<file path="config.mk">
export PLATFORM = asap7
export DESIGN_NAME = multi_sprite_engine
export DESIGN_NICKNAME = d
export VERILOG_FILES = /design/src/rtl/multi_sprite_engine.sv
export SDC_FILE = /design/constraint.sdc
export NUM_CORES = 2
export LEC_CHECK = 0
export ABC_AREA = 1
export BUFFER_PORTS_ARGS = -buffer_cell BUFx2_ASAP7_75t_R
export CORE_UTILIZATION = 35
export CORNER = BC
export CTS_CLUSTER_DIAMETER = 25
export DETAILED_ROUTE_END_ITERATION = 16
export PLACE_DENSITY_LB_ADDON = 0.08
export SKIP_LAST_GASP = 1
export SLEW_MARGIN = 10
export SYNTH_ARGS = -nofsm -noshare
export SYNTH_HDL_FRONTEND = slang
export SYNTH_HIERARCHICAL = 1
export SYNTH_MINIMUM_KEEP_SIZE = 0
export SYNTH_SLANG_ARGS = --single-unit
</file>
<file path="constraint.sdc">
# times in ps, capacitances in fF
create_clock -name clk -period 650 [get_ports clk]
set_input_delay 32.5 -clock clk [delete_from_list [all_inputs] [get_ports clk]]
set_output_delay 32.5 -clock clk [all_outputs]
set_load 10 [all_outputs]
</file>
<file path="src/rtl/multi_sprite_engine.sv">
// multi_sprite_engine: VGA-style timing generator with NUM_SPRITES scaled
// 1bpp sprites drawn over a background colour.
//
// Ports
//   clk, reset_n          clock, asynchronous active-low reset
//   cfg_we/addr/wdata     byte-wide register write port
//   rrggbb                pixel colour, registered
//   hsync, vsync          sync pulses, registered and aligned with rrggbb
//   next_vertical         combinational pulse on the last cycle of a line
//   next_frame            combinational pulse on the last cycle of a frame
//   collision             sticky sprite-overlap flag
//
// Register map: sprite i at 32*i: +0 x, +1 y, +2 colour, +3 ctrl[0]=enable,
// +4+2r / +5+2r bitmap row r low/high byte. 0xF0 background, 0xF1 clears
// collision. x/y/colour/ctrl are double-buffered and commit at frame end;
// bitmaps are written live.
//
// Optional feature macro: SPRITE_COLLISION_EN (collision detection). When it
// is undefined collision is tied low and 0xF1 writes have no effect.

module sprite_lane #(
  parameter int SPRITE_WIDTH  = 12,
  parameter int SPRITE_HEIGHT = 12
) (
  input  logic [11:0]                    bh,
  input  logic [11:0]                    bv,
  input  logic [7:0]                     x,
  input  logic [7:0]                     y,
  input  logic                           en,
  input  logic [SPRITE_HEIGHT-1:0][15:0] rows,
  output logic                           hit
);
  // Coordinates are compared 12 bits wide so x+width never wraps back onto
  // the left/top edge of the screen.
  logic [11:0] x12, y12, dy;
  logic [3:0]  col;
  logic [15:0] row;
  logic        cov;

  assign x12 = {4'b0, x};
  assign y12 = {4'b0, y};
  assign dy  = bv - y12;
  assign col = 4'(bh - x12);
  assign cov = (bh >= x12) && (bh < x12 + 12'(SPRITE_WIDTH)) &&
               (bv >= y12) && (bv < y12 + 12'(SPRITE_HEIGHT));

  always_comb begin
    row = '0;
    for (int r = 0; r < SPRITE_HEIGHT; r++)
      if (dy == 12'(r)) row = rows[r];
  end

  assign hit = en && cov && row[col];
endmodule

module multi_sprite_engine #(
  parameter int NUM_SPRITES   = 4,
  parameter int SPRITE_WIDTH  = 12,
  parameter int SPRITE_HEIGHT = 12,
  parameter int SCALE_LOG2    = 3,
  parameter int WIDTH  = 800, parameter int HFRONT = 40,
  parameter int HSYNC  = 128, parameter int HBACK  = 88,
  parameter int HEIGHT = 600, parameter int VFRONT = 1,
  parameter int VSYNC  = 4,   parameter int VBACK  = 23
) (
  input  logic       clk,
  input  logic       reset_n,
  input  logic       cfg_we,
  input  logic [7:0] cfg_addr,
  input  logic [7:0] cfg_wdata,
  output logic [5:0] rrggbb,
  output logic       hsync,
  output logic       vsync,
  output logic       next_vertical,
  output logic       next_frame,
  output logic       collision
);
  localparam int HTOTAL = WIDTH + HFRONT + HSYNC + HBACK;
  localparam int VTOTAL = HEIGHT + VFRONT + VSYNC + VBACK;
  localparam int HW = $clog2(HTOTAL);
  localparam int VW = $clog2(VTOTAL);
  localparam int NS = NUM_SPRITES;

  // ---------------- timing ----------------
  logic [HW-1:0] h;
  logic [VW-1:0] v;

  always_ff @(posedge clk or negedge reset_n) begin
    if (!reset_n) begin
      h <= '0;
      v <= '0;
    end else if (next_vertical) begin
      h <= '0;
      v <= (v == VW'(VTOTAL-1)) ? '0 : v + VW'(1);
    end else begin
      h <= h + HW'(1);
    end
  end

  assign next_vertical = (h == HW'(HTOTAL-1));
  assign next_frame    = next_vertical && (v == VW'(VTOTAL-1));

  // ---------------- configuration ----------------
  logic [NS-1:0][7:0] sh_x, sh_y, ac_x, ac_y;
  logic [NS-1:0][5:0] sh_col, ac_col;
  logic [NS-1:0]      sh_en, ac_en;
  logic [NS-1:0][SPRITE_HEIGHT-1:0][15:0] bmp;
  logic [5:0]         bg;
  logic               spr_wr;
  logic [2:0]         idx;
  logic [4:0]         off;

  // 0xF0..0xFF belong to the global block even if sprite 7 exists.
  // Bitmap rows whose offset would exceed +31 alias the next sprite's
  // register window and are not writable.
  assign spr_wr = cfg_we && (cfg_addr < 8'hF0);
  assign idx    = cfg_addr[7:5];
  assign off    = cfg_addr[4:0];

  always_ff @(posedge clk or negedge reset_n) begin
    if (!reset_n) begin
      for (int i = 0; i < NS; i++) begin
        sh_x[i]   <= 8'(16*i);  ac_x[i]   <= 8'(16*i);
        sh_y[i]   <= 8'd8;      ac_y[i]   <= 8'd8;
        sh_col[i] <= 6'b110001; ac_col[i] <= 6'b110001;
        sh_en[i]  <= (i == 0);  ac_en[i]  <= (i == 0);
      end
      bmp <= '0;
      bg  <= 6'b010101;
    end else begin
      // Commit reads the shadow before any same-cycle write lands.
      if (next_frame) begin
        ac_x   <= sh_x;
        ac_y   <= sh_y;
        ac_col <= sh_col;
        ac_en  <= sh_en;
      end
      if (cfg_we && cfg_addr == 8'hF0) bg <= cfg_wdata[5:0];
      for (int i = 0; i < NS; i++) begin
        if (spr_wr && idx == 3'(i)) begin
          case (off)
            5'd0:    sh_x[i]   <= cfg_wdata;
            5'd1:    sh_y[i]   <= cfg_wdata;
            5'd2:    sh_col[i] <= cfg_wdata[5:0];
            5'd3:    sh_en[i]  <= cfg_wdata[0];
            default: ;
          endcase
          for (int r = 0; r < SPRITE_HEIGHT; r++) begin
            if (int'(off) == 4 + 2*r) bmp[i][r][7:0]  <= cfg_wdata;
            if (int'(off) == 5 + 2*r) bmp[i][r][15:8] <= cfg_wdata;
          end
        end
      end
    end
  end

  // ---------------- sprite lanes ----------------
  logic [11:0]   bh, bv;
  logic [NS-1:0] hits;
  logic          visible;
  logic [5:0]    pix;

  assign bh      = 12'(h >> SCALE_LOG2);
  assign bv      = 12'(v >> SCALE_LOG2);
  assign visible = (int'(h) < WIDTH) && (int'(v) < HEIGHT);

  for (genvar i = 0; i < NS; i++) begin : g_lane
    sprite_lane #(.SPRITE_WIDTH(SPRITE_WIDTH), .SPRITE_HEIGHT(SPRITE_HEIGHT)) u_lane (
      .bh(bh), .bv(bv), .x(ac_x[i]), .y(ac_y[i]), .en(ac_en[i]),
      .rows(bmp[i]), .hit(hits[i])
    );
  end

  // Walk from the top index down so the lowest hitting index wins.
  always_comb begin
    pix = bg;
    for (int i = NS-1; i >= 0; i--)
      if (hits[i]) pix = ac_col[i];
    if (!visible) pix = '0;
  end

  always_ff @(posedge clk or negedge reset_n) begin
    if (!reset_n) begin
      rrggbb <= '0;
      hsync  <= 1'b0;
      vsync  <= 1'b0;
    end else begin
      rrggbb <= pix;
      hsync  <= (int'(h) >= WIDTH + HFRONT) && (int'(h) < WIDTH + HFRONT + HSYNC);
      vsync  <= (int'(v) >= HEIGHT + VFRONT) && (int'(v) < HEIGHT + VFRONT + VSYNC);
    end
  end

`ifdef SPRITE_COLLISION_EN
  // Two or more hits: clear the lowest set bit and see if anything remains.
  logic multi;
  assign multi = visible && ((hits & (hits - NS'(1))) != '0);

  always_ff @(posedge clk or negedge reset_n) begin
    if (!reset_n)                            collision <= 1'b0;
    else if (multi)                          collision <= 1'b1;
    else if (cfg_we && cfg_addr == 8'hF1)    collision <= 1'b0;
  end
`else
  assign collision = 1'b0;
`endif

endmodule

</file>
# == Yosys cells after proc, flatten, opt, wreduce, memory -nomap -nowiden ==
# Cells that the tools add are included.
# totals
inputBits,19
register_bits,987
out_inout_bits,11
wordCells,464
# classes
n_lt_le_gt_ge,27
muxes,63
n_eq_ne,77
n_addsub,18
n_reduce_logical,148
# op_table
operator,count
2-to-1 mux 16 bit,48
AND reduction 2 bit,112
"== test 12 x 3 -> 1 bit, second input constant",16
"== test 12 x 4 -> 1 bit, second input constant",16
"== test 12 x 2 -> 1 bit, second input constant",8
"== test 5 bit, second input constant",16
"adder 8 x 4 -> 9 bit, second input constant",8
"== test 12 x 1 -> 1 bit, second input constant",4
zero test 12 bit,4
less-than comparator 7 x 12 -> 1 bit,4
"== test 5 x 4 -> 1 bit, second input constant",8
less-than comparator 8 x 9 -> 1 bit,4
subtractor 7 x 8 -> 9 bit,4
>= comparator 7 x 8 -> 1 bit,4
>= comparator 8 bit,4
logical AND 1 bit,30
2-to-1 mux 6 bit,5
"less-than comparator 11 x 10 -> 1 bit, second input constant",2
"less-than comparator 10 bit, second input constant",2
"less-than comparator 4 x 5 -> 1 bit, second input constant",4
binary-select mux 1 bit (select 4 bit),4
subtractor 4 bit,4
"adder 11 x 1 -> 11 bit, second input constant",1
"== test 11 bit, second input constant",1
other kinds (15),20

# == Depth between registers and ports, before layout ==
# depth
depth_word,22
ltp_mapped,30
mapped_depth_nobuf,28

# == By module ==
# The synthesis kept the hierarchy.
# by_module_without_submodules
mod,seq_area_each_um2,instances,area_each_um2,cells_per_inst
multi_sprite_engine,374.152,1,674.719,4382
sprite_lane at g_lane[1].u_lane ...,0.000,2,56.425,547
sprite_lane at g_lane[3].u_lane,0.000,1,61.965,567
sprite_lane at g_lane[0].u_lane,0.000,1,56.745,536

# == Least setup slack after synthesis ==
# Ideal clock, no wire load.
# synth_path
path_type,register to register
from,reg v[4]
to,reg rrggbb[0]
period_less_slack_ps,553.5
n_path_buf,2
t_arrival_ps,547.3
path_slack_ps,96.5
setup_time_ps,6.2
stages_incl_launch_ff,24
path_cell_list,DFFASRHQNx1 > INVx1 > INVx1 > FAx1 > FAx1 > NOR2x1 > INVx1 > NOR2x1 > NAND3x1 > INVx1 > BUFx2 > AOI22x1 > NAND2x1 > NOR2x1 > AOI21x1 > AOI21x1 > NAND2x1 > NAND2x1 > AOI21x1 > BUFx2 > INVx1 > OAI21x1 > AOI21x1 > NOR2x1
# synth_between
word_cells_on_any_way,139
classes_between,4 x add/sub; 9 x order compare; 44 x eq/ne; 61 x mux; 21 x reduce/logical
# synth_rtl
item,line,source
from (decl),86,logic [VW-1:0] v;
from (signal assigned),94,v <= (v == VW'(VTOTAL-1)) ? '0 : v + VW'(1);
subtractor 7 x 8 -> 9 bit,42,assign dy = bv - y12;
zero test 12 bit,50,if (dy == 12'(r)) row = rows[r];
2-to-1 mux 16 bit (12 in series),50,
binary-select mux 1 bit (select 4 bit),53,assign hit = en && cov && row[col];
2-to-1 mux 1 bit (implied by the code),53,
logical AND 1 bit (*),53,
via hits[1],159,logic [NS-1:0] hits;
2-to-1 mux 6 bit (*) (2 in series),178,if (hits[i]) pix = ac_col[i];
2-to-1 mux 6 bit (*),179,if (!visible) pix = '0;
via pix[0],161,logic [5:0] pix;
to (signal assigned),188,rrggbb <= pix;
to (decl),71,"output logic [5:0] rrggbb,"
# The timed path passes the listed nets; every way through them passes the cells marked *. The select of a mux whose other input is x is not followed.
# A chain may end at the register's enable or synchronous reset.

# == Final worst setup path ==
# layout_path
from,reg v[4]
to,reg rrggbb[3]
# layout_between
word_cells_on_any_way,139
classes_between,4 x add/sub; 9 x order compare; 44 x eq/ne; 61 x mux; 21 x reduce/logical
# layout_rtl
item,line
subtractor 7 x 8 -> 9 bit,42
zero test 12 bit,50
2-to-1 mux 16 bit (12 in series),50
binary-select mux 1 bit (select 4 bit),53
2-to-1 mux 1 bit (implied by the code),53
logical AND 1 bit (*),53
via hits[2],159
2-to-1 mux 6 bit (*) (3 in series),178
2-to-1 mux 6 bit (*),179
via pix[3],161
# Marked as above.

==> metrics.md <==
| Metric | Value |
|---|---|
| PD cells | 4570 mW/mm^2 |
| Worst-Margin Slew | about 270 ps |
| Worst hold path endpoint | sh_y[30]$_DFFE_PN0P_ |
| RePlAce Congestion | 0.575 |
| Outcome | completed |
| Post-layout util | 38.0% |
| M3 WL post-DR | approximately 12 mm |
| Clk root buf | BUFx16f |
| Sink Count | 987 |
| Largest net degree at the start of global routing | 122 |
| Deepest clock path buffer count | 3 |
| First-pass GRT wire length | 34.8 mm |
| Max-slew violations | 0 |
| # H-tree levels | 2 |
| Top FF cell, synth | DFFASRHQNx1 |
| Die area | 0.00280 sq mm |
| Final hold viol count | 0 |
| #FFs+latches synth | between 900 and 1000 |
| Layout cell share with drive strength beyond 1 | 11.2% |
| Worst Path Arrival | 678 ps |
| Internal reg-to-reg setup slack | about 37 ps |
| CP delay by family, top | simple AND/OR/NAND/NOR gates |
| Final setup vio count | 0 |
| Port-buffer cells | 28 |
| Synth area leaders | DFFASRHQNx1, OAI21x1, NAND2x1 |
| First drt pass iteration count | 5 |
| Final ANT Viol Nets | 0 |
| Commonest non-fill, non-tap cell in the layout | INVx1 |
| Clk slew on worst S/H paths | ~14 ps |
| Tot GR Track Use | 10.4% |
| Dominant cell type by area after synthesis | DFFASRHQNx1 |
| Share of the synthesized area in the top cell type | 41.3% |
| Net Sw Power | 0.00134 W |
| Die height | 52.9 um |
| CP bufs+invs | 4 |
| Area of the mapped netlist | 906 sq um |
| R2R Path Start | v[4]$_DFFE_PN0P_ |
| Internal Pwr Total | 0.00313 W |
| Period minus WS final | 613 ps |
| Grt ovf | 0 |
| Initial DRC count | 974 |
| Final nets | 7530 |
| TritonCTS Buffers | 57 |
| M4 WL post-DR | 1.47 mm |
| IO Count | 30 |
| CP Class | flop to flop |
| Commonest non-fill, non-tap cells in the layout | INVx1, NAND2x1, OAI21x1 |
| CP Cell Sequence | INVx1, BUFx6f, INVx1, FAx1, NAND2x1, OAI21x1, OAI21x1, NAND2x1, NAND2x1, NOR2x2, NAND3x1, INVx2, AOI22x1, NAND2x1, NOR2x1, NAND2x1, NAND2x1, AOI21x1, NAND2x1, AOI21x1, AND2x2, OAI21x1, AOI21x1, NOR2x1 |
| Final Cycle Share | 94.3% |
| Critical path required time | 715 ps |
| Leakage power figure | 517 nW |
| Worst R2R Path Depth | 24 |
| Drt total wl | 24.5 mm |
| Slew margin rel. | ~16% |
| Cell variety after synth | 54 |
| Area grow syn2layout | 8.15% |
| Warning count from the yosys run | 36 |
| # DRC | 0 |
| Max Clk Rate | 1630 MHz |
| Asr flop ratio synth | 100% |
| Most Frequent Cell on Critical Path | NAND2x1 |
| Switching Fraction | 30.0% |
| Clock latency at the later pin of the worst-skew pair | 84 ps |
| WL M2 | between 10 and 15 mm |
| Worst path slowest cell | DFFASRHQNx1 |
| Worst min path class | input port to flop |
| CP endpoint kind | flop |
| ANT cells | 0 |
| RR Endpoint | rrggbb[3]$_DFF_PN0_ |
| Worst-path maximum fanout | 21 |
| Layout Skew | between 10 and 15 ps |
| DR WL/cell | 3.02 um |
| Seq pwr share | 36.2% |
| Post-CTS Setup Repair Bufs | 0 |
| Startpoint Class | flop |
| CTS tree | built |
| Mapped Avg Cell Area | 0.138 sq um |
| Vias/cell | 7.34 |
| Row count | 188 |
| Setup TNS | 0 ps |
| Seq/Total Area, Yosys | between 40% and 50% |
| Clk network pwr share | 51.6% |
| Hold_buf cts | 19 |
| Die Width | 52.9 um |
| Vias post-DR | 59500 |
| Comb power frac | 12.2% |
| Mapped Cells | 6579 |
| Hold Crit Start | cfg_wdata[6] |
| DP Wirelength | ~17 mm |
| Vias in the first global route | 50300 |
| Largest stage delay on the critical path | 55 ps |
| Initial Utilization | 35.1% |
| Max-Cap Viols | 0 |
| RSZ-0062 raised after global routing | no |
| Core region area | 0.00258 sq mm |
| Worst VDD drop | 0.00293 V |
| Hold depth | 3 |
-- worst max path at each step --
stage | startpoint | to | slack, ps | cells after the start
2_1_floorplan | v[4]$_DFFE_PN0P_ | rrggbb[0]$_DFF_PN0_ | 96 | 23
3_3_place_gp | v[4]$_DFFE_PN0P_ | rrggbb[3]$_DFF_PN0_ | 49 | 23
3_5_place_dp | v[4]$_DFFE_PN0P_ | rrggbb[1]$_DFF_PN0_ | 45 | 24
4_1_cts | v[4]$_DFFE_PN0P_ | rrggbb[2]$_DFF_PN0_ | 46 | 24
5_1_grt | v[4]$_DFFE_PN0P_ | rrggbb[2]$_DFF_PN0_ | 1 | 24
6_report | v[4]$_DFFE_PN0P_ | rrggbb[3]$_DFF_PN0_ | 37 | 24
-- flip-flops by register name, indices dropped and copies added, names as in the netlist --
signal  flops
ac_col     24
sh_en       4
h          11
hsync       1
ac_en       4
ac_y       32
bmp       768
sh_y       32
sh_x       32
sh_col     24
v          10
vsync       1
ac_x       32
bg          6
rrggbb      6
-- layer usage --
metal / global-route usage [%] / vias to the layer above / part of all wire, %
M7: 0 / - / 0
M6: 0 / 0 / 0
M5: 0.982 / 0 / 1.1
M4: 1.52 / 143 / 6.0
M3: 21.0 / 2319 / 49
M2: 27.0 / 35700 / 44
M1: - / 21400 / -
-- logic make-up (layout without fill, tap and decap cells) --
group | count (synthesis) | in the layout | share of synthesized area [%]
compound gates | 1713 | 1713 | 22.1
xor+xnor | 130 | 130 | 2.31
fa+ha+maj | 35 | 35 | 0.627
buf+inv | 1560 | 1462 | 9.95
flops | 987 | 987 | 41.3
other cells | 2 | 1062 | 0.00965
simple gates | 2152 | 2152 | 23.7
-- worst min-delay path: cells and delay by family --
kind | cells | cell delay (ps)
buffers and inverters | 2 | 41
AO/OA/AOI/OAI | 1 | 26
-- metrics by stage --
step	hold WS, ps	power (W)	cells	instance area, sq um	setup WS (ps)
6_report	11.7	0.00448	8107	980	37.1
5_1_grt	2.05	0.00461	8107	980	1.10
4_1_cts	0.0990	0.00451	8102	979	46.4
3_5_place_dp	38.9	0.00220	7979	945	45.1
3_3_place_gp	38.8	0.00220	7978	944	49.3
2_1_floorplan	6.71	0.00208	7639	953	96.5
-- cells in the mapped netlist, types with 14 or more instances --
library cell / n
NAND2x1: 1167
NOR2x1: 419
XNOR2x2: 32
AND2x2: 61
INVx1: 1179
OA21x2: 102
NAND2x2: 113
DFFASRHQNx1: 987
NOR2x2: 49
BUFx3: 44
AND3x1: 59
MAJx2: 20
BUFx2: 147
AOI21x1: 188
OAI21x1: 1029
AOI22x1: 143
BUFx4f: 50
AOI211x1: 14
OAI22x1: 19
NAND3x1: 87
FAx1: 15
INVx2: 28
BUFx6f: 83
AND3x4: 22
AO21x1: 161
AND4x1: 79
XOR2x2: 95
NOR3x1: 51
-- area by class of cell --
class,count,area [sq um]
clock buffer,88,30.4
inverter,1223,54.7
sequential,987,374
tap,566,16.5
fill,12900,1600
timing repair buffer,135,14.0
multi-input combinational,4030,442
tie,1062,46.5
clock inverter,16,1.91
-- power by group through the flow --
stage / logic (W) / registers (W) / clock network [W]
after global routing: 0.000581 / 0.00162 / 0.00241
after floorplan: 0.000430 / 0.00165 / 0
after global placement: 0.000539 / 0.00166 / 0
final: 0.000547 / 0.00162 / 0.00231
after detailed placement: 0.000540 / 0.00166 / 0
after CTS: 0.000546 / 0.00162 / 0.00234
(Power assumes the default switching activity.)
